[config.mk]
export PLATFORM = asap7
export DESIGN_NAME = rv32i_irq_controller_flat
export DESIGN_NICKNAME = d
export VERILOG_FILES = /design/src/rtl/rv32i_irq_controller_if.sv /design/src/rtl/rv32i_irq_controller.sv /design/src/flat_wrapper.sv
export SDC_FILE = /design/constraint.sdc
export NUM_CORES = 1
export LEC_CHECK = 0
export BUFFER_PORTS_ARGS = -buffer_cell BUFx2_ASAP7_75t_R
export CORE_MARGIN = 0.5
export CORE_UTILIZATION = 55
export CORNER = BC
export CTS_BUF_LIST = BUFx2_ASAP7_75t_R
export DETAILED_ROUTE_END_ITERATION = 12
export HOLD_SLACK_MARGIN = 5.0
export PLACE_DENSITY_LB_ADDON = 0.25
export SLEW_MARGIN = 25
export SYNTH_ARGS = -nofsm -noshare
export SYNTH_HDL_FRONTEND = slang
export SYNTH_SLANG_ARGS = --single-unit
export TNS_END_PERCENT = 5
[constraint.sdc]
# times in ps, capacitances in fF
create_clock -name clk_i -period 445 [get_ports clk_i]
set_clock_uncertainty 10 [all_clocks]
set_input_delay 44.5 -clock clk_i [delete_from_list [all_inputs] [get_ports clk_i]]
set_output_delay 44.5 -clock clk_i [all_outputs]
set_load 2 [all_outputs]
[src/rtl/rv32i_irq_controller_if.sv]
// Core/CSR-side bus of the interrupt controller: word-wide config port plus the offer handshake.
// Handshake: the controller holds irq_valid_o and irq_id_o steady until irq_ack_i is seen with valid high;
// ack without valid and complete outside service are ignored by the controller.
interface rv32i_irq_controller_if #(
  parameter int ID_W = 3,
  parameter int XLEN = 32
);
  logic            cfg_we_i;
  logic [1:0]      cfg_addr_i;
  logic [XLEN-1:0] cfg_wdata_i;
  logic [XLEN-1:0] cfg_rdata_o;
  logic            irq_valid_o;
  logic [ID_W-1:0] irq_id_o;
  logic            irq_ack_i;
  logic            irq_complete_i;
  logic            busy_o;

  modport master (
    output cfg_we_i, cfg_addr_i, cfg_wdata_i, irq_ack_i, irq_complete_i,
    input  cfg_rdata_o, irq_valid_o, irq_id_o, busy_o
  );

  modport slave (
    input  cfg_we_i, cfg_addr_i, cfg_wdata_i, irq_ack_i, irq_complete_i,
    output cfg_rdata_o, irq_valid_o, irq_id_o, busy_o
  );
endinterface

[src/rtl/rv32i_irq_controller.sv]
// Priority interrupt controller: synchronizes requests, latches edge/level pending bits,
// arbitrates by programmable priority and offers one source at a time to the core.
module rv32i_irq_controller #(
  parameter int NUM_SRC = 5,
  parameter int PRIO_W  = 2,
  parameter int ID_W    = 3,
  parameter int XLEN    = 32
) (
  input  logic                clk_i,
  input  logic                rst_ni,
  input  logic [NUM_SRC-1:0]  irq_i,
  rv32i_irq_controller_if.slave bus,
  output logic [1:0]          dbg_state_o
);
  localparam logic [1:0] ST_IDLE    = 2'd0;
  localparam logic [1:0] ST_OFFER   = 2'd1;
  localparam logic [1:0] ST_SERVICE = 2'd2;

  logic [NUM_SRC-1:0]        r_sync1, r_sync2, r_sync3;
  logic [NUM_SRC-1:0]        r_en, r_edge, r_pend;
  logic [NUM_SRC*PRIO_W-1:0] r_prio;
  logic [1:0]                r_state;
  logic [ID_W-1:0]           r_id;

  logic [NUM_SRC-1:0]        w_rise, w_w1c, w_ack_clr, w_clr, w_elig, w_pend_nxt;
  logic                      w_ack_fire, w_any;
  logic [ID_W-1:0]           w_win_id;
  logic [PRIO_W-1:0]         w_best;
  logic                      w_unused;

  assign w_unused   = ^bus.cfg_wdata_i;
  assign w_rise     = r_sync2 & ~r_sync3;
  assign w_ack_fire = (r_state == ST_OFFER) && bus.irq_ack_i;
  assign w_w1c      = (bus.cfg_we_i && bus.cfg_addr_i == 2'd3) ? bus.cfg_wdata_i[NUM_SRC-1:0] : '0;
  assign w_clr      = w_w1c | w_ack_clr;
  // Edge bits: a fresh rising edge wins over any clear in the same cycle.
  assign w_pend_nxt = (r_edge & (w_rise | (r_pend & ~w_clr))) | (~r_edge & r_sync2);
  assign w_elig     = r_pend & r_en;

  always_comb begin
    w_ack_clr = '0;
    for (int i = 0; i < NUM_SRC; i++) begin
      w_ack_clr[i] = w_ack_fire && (r_id == ID_W'(i + 1));
    end
  end

  // Strict greater-than keeps the lowest index on ties and excludes priority 0.
  always_comb begin
    w_any    = 1'b0;
    w_win_id = '0;
    w_best   = '0;
    for (int i = 0; i < NUM_SRC; i++) begin
      if (w_elig[i] && (r_prio[i*PRIO_W +: PRIO_W] > w_best)) begin
        w_best   = r_prio[i*PRIO_W +: PRIO_W];
        w_win_id = ID_W'(i + 1);
        w_any    = 1'b1;
      end
    end
  end

  always_ff @(posedge clk_i or negedge rst_ni) begin
    if (!rst_ni) begin
      r_sync1 <= '0;
      r_sync2 <= '0;
      r_sync3 <= '0;
      r_pend  <= '0;
    end else begin
      r_sync1 <= irq_i;
      r_sync2 <= r_sync1;
      r_sync3 <= r_sync2;
      r_pend  <= w_pend_nxt;
    end
  end

  always_ff @(posedge clk_i or negedge rst_ni) begin
    if (!rst_ni) begin
      r_en   <= '0;
      r_edge <= '0;
      r_prio <= '0;
    end else if (bus.cfg_we_i) begin
      case (bus.cfg_addr_i)
        2'd0:    r_en   <= bus.cfg_wdata_i[NUM_SRC-1:0];
        2'd1:    r_edge <= bus.cfg_wdata_i[NUM_SRC-1:0];
        2'd2:    r_prio <= bus.cfg_wdata_i[NUM_SRC*PRIO_W-1:0];
        default: ;
      endcase
    end
  end

  // The offered id is frozen from IDLE until completion; nothing else may change it.
  always_ff @(posedge clk_i or negedge rst_ni) begin
    if (!rst_ni) begin
      r_state <= ST_IDLE;
      r_id    <= '0;
    end else begin
      case (r_state)
        ST_IDLE: begin
          if (w_any) begin
            r_state <= ST_OFFER;
            r_id    <= w_win_id;
          end
        end
        ST_OFFER: begin
          if (bus.irq_ack_i) r_state <= ST_SERVICE;
        end
        ST_SERVICE: begin
          if (bus.irq_complete_i) begin
            r_state <= ST_IDLE;
            r_id    <= '0;
          end
        end
        default: begin
          r_state <= ST_IDLE;
          r_id    <= '0;
        end
      endcase
    end
  end

  always_comb begin
    bus.cfg_rdata_o = '0;
    case (bus.cfg_addr_i)
      2'd0:    bus.cfg_rdata_o = XLEN'(r_en);
      2'd1:    bus.cfg_rdata_o = XLEN'(r_edge);
      2'd2:    bus.cfg_rdata_o = XLEN'(r_prio);
      default: bus.cfg_rdata_o = XLEN'(r_pend);
    endcase
  end

  assign bus.irq_valid_o = (r_state == ST_OFFER);
  assign bus.irq_id_o    = r_id;
  assign bus.busy_o      = (r_state != ST_IDLE);
  assign dbg_state_o     = r_state;
endmodule

[src/flat_wrapper.sv]
// flat-port wrapper written by rule: the top's interface ports become plain ports
module rv32i_irq_controller_flat 
#(
  parameter int NUM_SRC = 5,
  parameter int PRIO_W  = 2,
  parameter int ID_W    = 3,
  parameter int XLEN    = 32
)
  (clk_i, rst_ni, irq_i, dbg_state_o, bus_cfg_we_i, bus_cfg_addr_i, bus_cfg_wdata_i, bus_irq_ack_i, bus_irq_complete_i, bus_cfg_rdata_o, bus_irq_valid_o, bus_irq_id_o, bus_busy_o);
  rv32i_irq_controller_if #(.ID_W(ID_W), .XLEN(XLEN)) bus_i ();
  input  logic clk_i;
  input  logic rst_ni;
  input  logic [NUM_SRC-1:0] irq_i;
  output logic [1:0] dbg_state_o;
  input wire logic [$bits(bus_i.cfg_we_i)-1:0] bus_cfg_we_i;
  input wire logic [$bits(bus_i.cfg_addr_i)-1:0] bus_cfg_addr_i;
  input wire logic [$bits(bus_i.cfg_wdata_i)-1:0] bus_cfg_wdata_i;
  input wire logic [$bits(bus_i.irq_ack_i)-1:0] bus_irq_ack_i;
  input wire logic [$bits(bus_i.irq_complete_i)-1:0] bus_irq_complete_i;
  output wire logic [$bits(bus_i.cfg_rdata_o)-1:0] bus_cfg_rdata_o;
  output wire logic [$bits(bus_i.irq_valid_o)-1:0] bus_irq_valid_o;
  output wire logic [$bits(bus_i.irq_id_o)-1:0] bus_irq_id_o;
  output wire logic [$bits(bus_i.busy_o)-1:0] bus_busy_o;
  assign bus_i.cfg_we_i = bus_cfg_we_i;
  assign bus_i.cfg_addr_i = bus_cfg_addr_i;
  assign bus_i.cfg_wdata_i = bus_cfg_wdata_i;
  assign bus_i.irq_ack_i = bus_irq_ack_i;
  assign bus_i.irq_complete_i = bus_irq_complete_i;
  assign bus_cfg_rdata_o = bus_i.cfg_rdata_o;
  assign bus_irq_valid_o = bus_i.irq_valid_o;
  assign bus_irq_id_o = bus_i.irq_id_o;
  assign bus_busy_o = bus_i.busy_o;
  rv32i_irq_controller #(.NUM_SRC(NUM_SRC), .PRIO_W(PRIO_W), .ID_W(ID_W), .XLEN(XLEN)) u_core (.clk_i(clk_i), .rst_ni(rst_ni), .irq_i(irq_i), .bus(bus_i), .dbg_state_o(dbg_state_o));
endmodule
# --- Word-level counts from Yosys, hierarchy flattened ---
# Cells that the tools add are included.
op_classes:
  bitwise: 12
  n_reduce_logical: 20
  mux: 23
  eq_ne: 13
  order_cmp: 5
ops:
  columns: ["operator", "n"]
  rows:
  - ["10-bit one-hot mux with 3 select lines", 1]
  - ["5-bit bitwise AND", 5]
  - ["2-bit 2-to-1 mux", 9]
  - ["5-bit NOT", 3]
  - ["5-bit bitwise OR", 3]
  - ["1-bit logical AND", 12]
  - ["3-bit 2-to-1 mux", 4]
  - ["3-bit one-hot mux with 3 select lines", 1]
  - ["2-bit > comparator", 4]
  - ["2-bit equality test, second input constant", 3]
  - ["3-bit by 2-bit equality test with 1-bit output, second input constant", 2]
  - ["3-bit equality test, second input constant", 2]
  - ["1-bit 2-to-1 mux", 6]
  - ["2-bit one-hot mux with 3 select lines", 1]
  - ["2-bit AND reduction", 3]
  - ["3-bit AND reduction", 2]
  - ["5-bit 2-to-1 mux", 1]
  - ["2-bit by 1-bit equality test with 1-bit output, second input constant", 2]
  - ["2-bit zero test", 2]
  - ["2-bit != test, second input constant", 2]
  - ["3-bit by 1-bit equality test with 1-bit output, second input constant", 1]
  - ["2-bit by 1-bit > comparator with 1-bit output, second input constant", 1]
  - ["2-bit by 1-bit != test with 1-bit output, second input constant", 1]
  - ["2-bit nonzero test", 1]
  - ["1-bit NOT", 1]
word_totals:
  in_bits: 44
  wordCells: 82
  out_inout_bits: 39
  ff_bits: 45

# --- Depth between registers and ports, before layout ---
logic_depth:
  ltp_word: 17
  ltp_mapped: 9
  mapped_depth_nobuf: 8

# --- Worst setup path before layout ---
# No wires, ideal clock.
synth_timing:
  path_kind: "register to register"
  start: "register u_core.r_en[0]"
  end: "register u_core.r_id[0] (netlist: u_core.bus.irq_id_o[0])"
  arrival_time_ps: 223.1
  synth_period_minus_slack_ps: 248.4
  setup_slack_ps: 196.6
  setup_ps: 15.3
  n_path_buf: 1
  stages_incl_launch_ff: 10
  required_ps: 419.7
  cell_sequence: "DFFASRHQNx1 -> OA33x2 -> BUFx6f -> OAI21x1 -> AND5x1 -> AOI211x1 -> AND3x1 -> OA21x2 -> OA211x2 -> OAI21x1"
synth_between:
  elab_chain_cells: 17
  word_cells_on_any_way: 28
  cone_classes: "order compare (4); eq/ne (1); mux (16); bitwise (1); reduce/logical (6)"
synth_rtl:
  columns: ["item", "line_no", "rtl"]
  rows:
  - ["start, declared", "rv32i_irq_controller.sv:20", "logic [NUM_SRC-1:0] r_en, r_edge, r_pend;"]
  - ["start signal, assigned", "rv32i_irq_controller.sv:82", "2'd0: r_en <= bus.cfg_wdata_i[NUM_SRC-1:0];"]
  - ["5-bit bitwise AND (*)", "rv32i_irq_controller.sv:38", "assign w_elig = r_pend & r_en;"]
  - ["1-bit logical AND (*)", "rv32i_irq_controller.sv:53", "if (w_elig[i] && (r_prio[i*PRIO_W +: PRIO_W] > w_best)) begin"]
  - ["2-bit 2-to-1 mux", "rv32i_irq_controller.sv:53", null]
  - ["2-bit > comparator", "rv32i_irq_controller.sv:53", null]
  - ["1-bit logical AND", "rv32i_irq_controller.sv:53", null]
  - ["2-bit 2-to-1 mux", "rv32i_irq_controller.sv:53", null]
  - ["2-bit > comparator", "rv32i_irq_controller.sv:53", null]
  - ["1-bit logical AND", "rv32i_irq_controller.sv:53", null]
  - ["2-bit 2-to-1 mux", "rv32i_irq_controller.sv:53", null]
  - ["2-bit > comparator", "rv32i_irq_controller.sv:53", null]
  - ["1-bit logical AND", "rv32i_irq_controller.sv:53", null]
  - ["2-bit 2-to-1 mux", "rv32i_irq_controller.sv:53", null]
  - ["2-bit > comparator", "rv32i_irq_controller.sv:53", null]
  - ["1-bit logical AND", "rv32i_irq_controller.sv:53", null]
  - ["3-bit 2-to-1 mux or 1-bit 2-to-1 mux (tied branches)", "rv32i_irq_controller.sv:53", null]
  - ["3-bit 2-to-1 mux or 2-bit by 1-bit != test with 1-bit output (tied branches)", null, null]
  - ["3-bit one-hot mux with 3 select lines or 3-bit AND reduction (tied branches)", null, null]
  - ["end signal, assigned", "rv32i_irq_controller.sv:100", "r_id <= w_win_id;"]
  - ["end, declared", "rv32i_irq_controller.sv:23", "logic [ID_W-1:0] r_id;"]
# Every way passes the cells marked *; elsewhere a longest branch is shown, timed or not. The select of a mux whose other input is x is not followed.
# A chain may end at the register's enable or synchronous reset.

# --- Worst setup path in the final report ---
# Ends and elaborated chain as after synthesis.

==> impl_metrics.tcl <==
set metrics [dict create \
    critPathKind "reg -> reg" \
    dr_total_vias 2739 \
    cpPeakStageDelay_ps 63 \
    port_buffers 38 \
    reg2reg_from "u_core.r_en[0]" \
    final_cell_mix "BUFx2 (62), DFFASRHQNx1 (45), TIEHIx1 (45)" \
    combPwrFrac_pct 42.4 \
    power.density_nw_per_um2 10400 \
    cp.arrival_ps 279 \
    switching_share_pct 41.0 \
    gp_congestion 0.562 \
    core_area_sq_um 66.5 \
    slew_headroom_pct 53.9 \
    max-clock-path-buffers 2 \
    area_growth_pct 18.4 \
    drive_above_1_share_pct 28.6 \
    maxCapViolations 0 \
    start_util_pct 56.7 \
    p_sw_mw 0.191 \
    drc 0 \
    worst_path_max_delay_cell "DFFASRHQNx1" \
    rr_worst_depth 8 \
    wl_m2_um 229 \
    hp-start "bus_cfg_wdata_i[4]" \
    intPower_mw 0.274 \
    worst_pin_slew_ps 147 \
    grt_pass1_wl_um 1120 \
    path_clk_slew_ps 32 \
    first_pass_iters 3 \
    startpoint_type "flop" \
    wl_per_cell_um 1.55 \
    rsz0062_at_grt "no" \
    rows 30 \
    place_ws_ps 192 \
    wl_m4_um 67 \
    p_total_mw 0.465 \
    pwr-share-clk_pct 15.3 \
    fp.dieArea_sq_um 86.1 \
    yosys.area_share.adder_pct 0.348 \
    drt_iter0_drc 95 \
    ir_drop_mv 1.82 \
    synth-simple-area-share_pct 23.9 \
    die_h_um 9.28 \
    setup_viol 0 \
    synth_seq_cells 45 \
    hp-class "in -> reg" \
    cp_common_cell "OAI21x1" \
    diodes 0 \
    root_buffer "BUFx2" \
    cts_tree "done" \
    setup_tns_ps 0 \
    die_w_um 9.28 \
    synth_xor_xnor_area_share_pct 0 \
    finalWirelength_um 679 \
    track_usage_pct 10.1 \
    h-tree-depth 2 \
    critPathMaxFanout 7 \
    cts_made_buffers 5 \
    cp-end-kind "flop" \
    ys_warn_count 1 \
    fin_hold_ws_ps 7.35 \
    grt_max_degree 46 \
    fmax_ghz 3.83 \
    worstHoldEndpoint "u_core.r_edge[4]" \
    final_common_cell "BUFx2" \
    crit_chain "OA33x2 > OAI21x1 > AND5x1 > AOI211x1 > AND3x1 > OA21x2 > OA211x2 > OAI21x1" \
    r2r_slack_ps 184 \
    leakage_nw 19.9 \
    drtAntennaViolNets 0 \
    ys_types 32 \
    hold_depth 2 \
    pwr-share-seq_pct 42.3 \
    final_core_util_pct 67.1 \
    avgSynthCellArea_sq_um 0.135 \
    grt_pass1_vias 2578 \
    synth-compound-area-share_pct 20.5 \
    clock_latency_ps 42 \
    r2r_end "u_core.bus.irq_id_o[0]" \
    critPathRequiredTime_ps 463 \
    seq_area_frac_synth_pct 45.2 \
    drv_slew 0 \
    synthFlopType "DFFASRHQNx1" \
    dp_hpwl_um 502 \
    wl_m3_um 351 \
    synth_comb_area_leader "simple AND/OR/NAND/NOR gates" \
    vias_per_cell 6.27 \
    layout.nets 420 \
    finalHoldViolCount 0 \
    post-route-min-period_ps 261 \
    crit_start "u_core.r_en[0]" \
    worst_slack_ps 184 \
    synth_area_sq_um 37.7 \
    grt_overflow 0 \
    finalCritPeriodShare_pct 58.7 \
    async_reset_ff_share_pct 100 \
    status "complete, no violations" \
    top_level_ports 83 \
    synth_cells 279 \
    numClockSinks 45 \
]
-- metal layers --
layer,global-route usage [%],up-vias,share of wire (%)
M1,-,1052,-
M2,22.8,1451,34
M3,20.6,191,52
M4,2.18,45,9.9
M5,3.75,0,4.4
M6,0,0,0
M7,0,-,0
-- cells by family (layout without fill, tap and decap cells) --
logic type,Yosys count,after routing
AOI/OAI and AO/OA,72,72
adders and majority gates,1,1
buffers and inverters,62,95
DFF,45,45
other,2,67
and+or+nand+nor,97,97
-- cell type report --
class                   instances  area, sq um
flip-flops and latches         45         17.1
repair buffers                 57         4.16
inverters                      30         1.31
clock inverters                 3        0.219
clock buffers                   5        0.365
well taps                      60         1.75
tie cells                      67         2.93
fillers                       379         21.8
multi-input cells             170         16.9
-- state kept, by name, indices dropped and copies added (netlist names) --
register	count
u_core.r_prio	10
u_core.r_edge	5
u_core.r_en	5
u_core.r_pend	5
u_core.r_sync1	5
u_core.r_sync2	5
u_core.r_sync3	5
u_core.bus.irq_id_o	3
u_core.dbg_state_o	2
-- critical path: cells and delay by family, from the launching register on --
| family | cells | cell delay [ps] |
|---|---|---|
| DFF | 1 | 63 |
| and+or+nand+nor | 2 | 48 |
| AOI/OAI and AO/OA | 6 | 124 |
-- power groups by stage --
stage / clock (mW) / combinational, mW / sequential, mW
2_1_floorplan: 0 / 0.163 / 0.195
3_3_place_gp: 0 / 0.190 / 0.200
3_5_place_dp: 0 / 0.193 / 0.200
4_1_cts: 0.0720 / 0.196 / 0.197
5_1_grt: 0.0759 / 0.206 / 0.199
6_report: 0.0710 / 0.197 / 0.197
-- synthesized netlist by cell type (2+ instances only) --
master	n	share of area [%]
BUFx2	31	6.0
OR3x1	6	1.4
AND2x2	9	2.1
AO32x1	2	0.62
NAND2x1	20	4.6
INVx1	30	3.5
DFFASRHQNx1	45	45
OA211x2	7	2.2
OR4x1	5	1.4
AND3x1	10	2.3
OR3x2	2	0.54
AO21x1	30	7.0
OR2x2	9	2.1
AOI211x1	3	1.4
OR5x1	3	0.93
OAI21x1	14	4.3
OA21x2	11	3.0
NOR2x1	22	5.1
AND4x1	6	1.6
NOR3x1	2	0.85
-- worst max-delay path by stage --
stage	to	slack (ps)	depth (start not counted)
3_3_place_gp	u_core.bus.irq_id_o[0]	194	8
6_report	u_core.bus.irq_id_o[0]	184	8
3_5_place_dp	u_core.bus.irq_id_o[0]	192	8
2_1_floorplan	u_core.bus.irq_id_o[0]	197	9
4_1_cts	u_core.bus.irq_id_o[0]	185	8
5_1_grt	u_core.bus.irq_id_o[0]	177	8
-- stage by stage --
stage	cells	area, sq um
after global routing	437	44.6
after global placement	410	42.7
final	437	44.6
after CTS	434	44.4
after detailed placement	410	42.7
after floorplan	344	40.6
-- what timing repair did --
action | 4_1_cts | 5_1_grt
setup buffers | 0 | 0
hold endpoints to repair | 11 | 6
hold buffers | 16 | 3
resized for setup | 0 | 0
(Power assumes the default switching activity.)
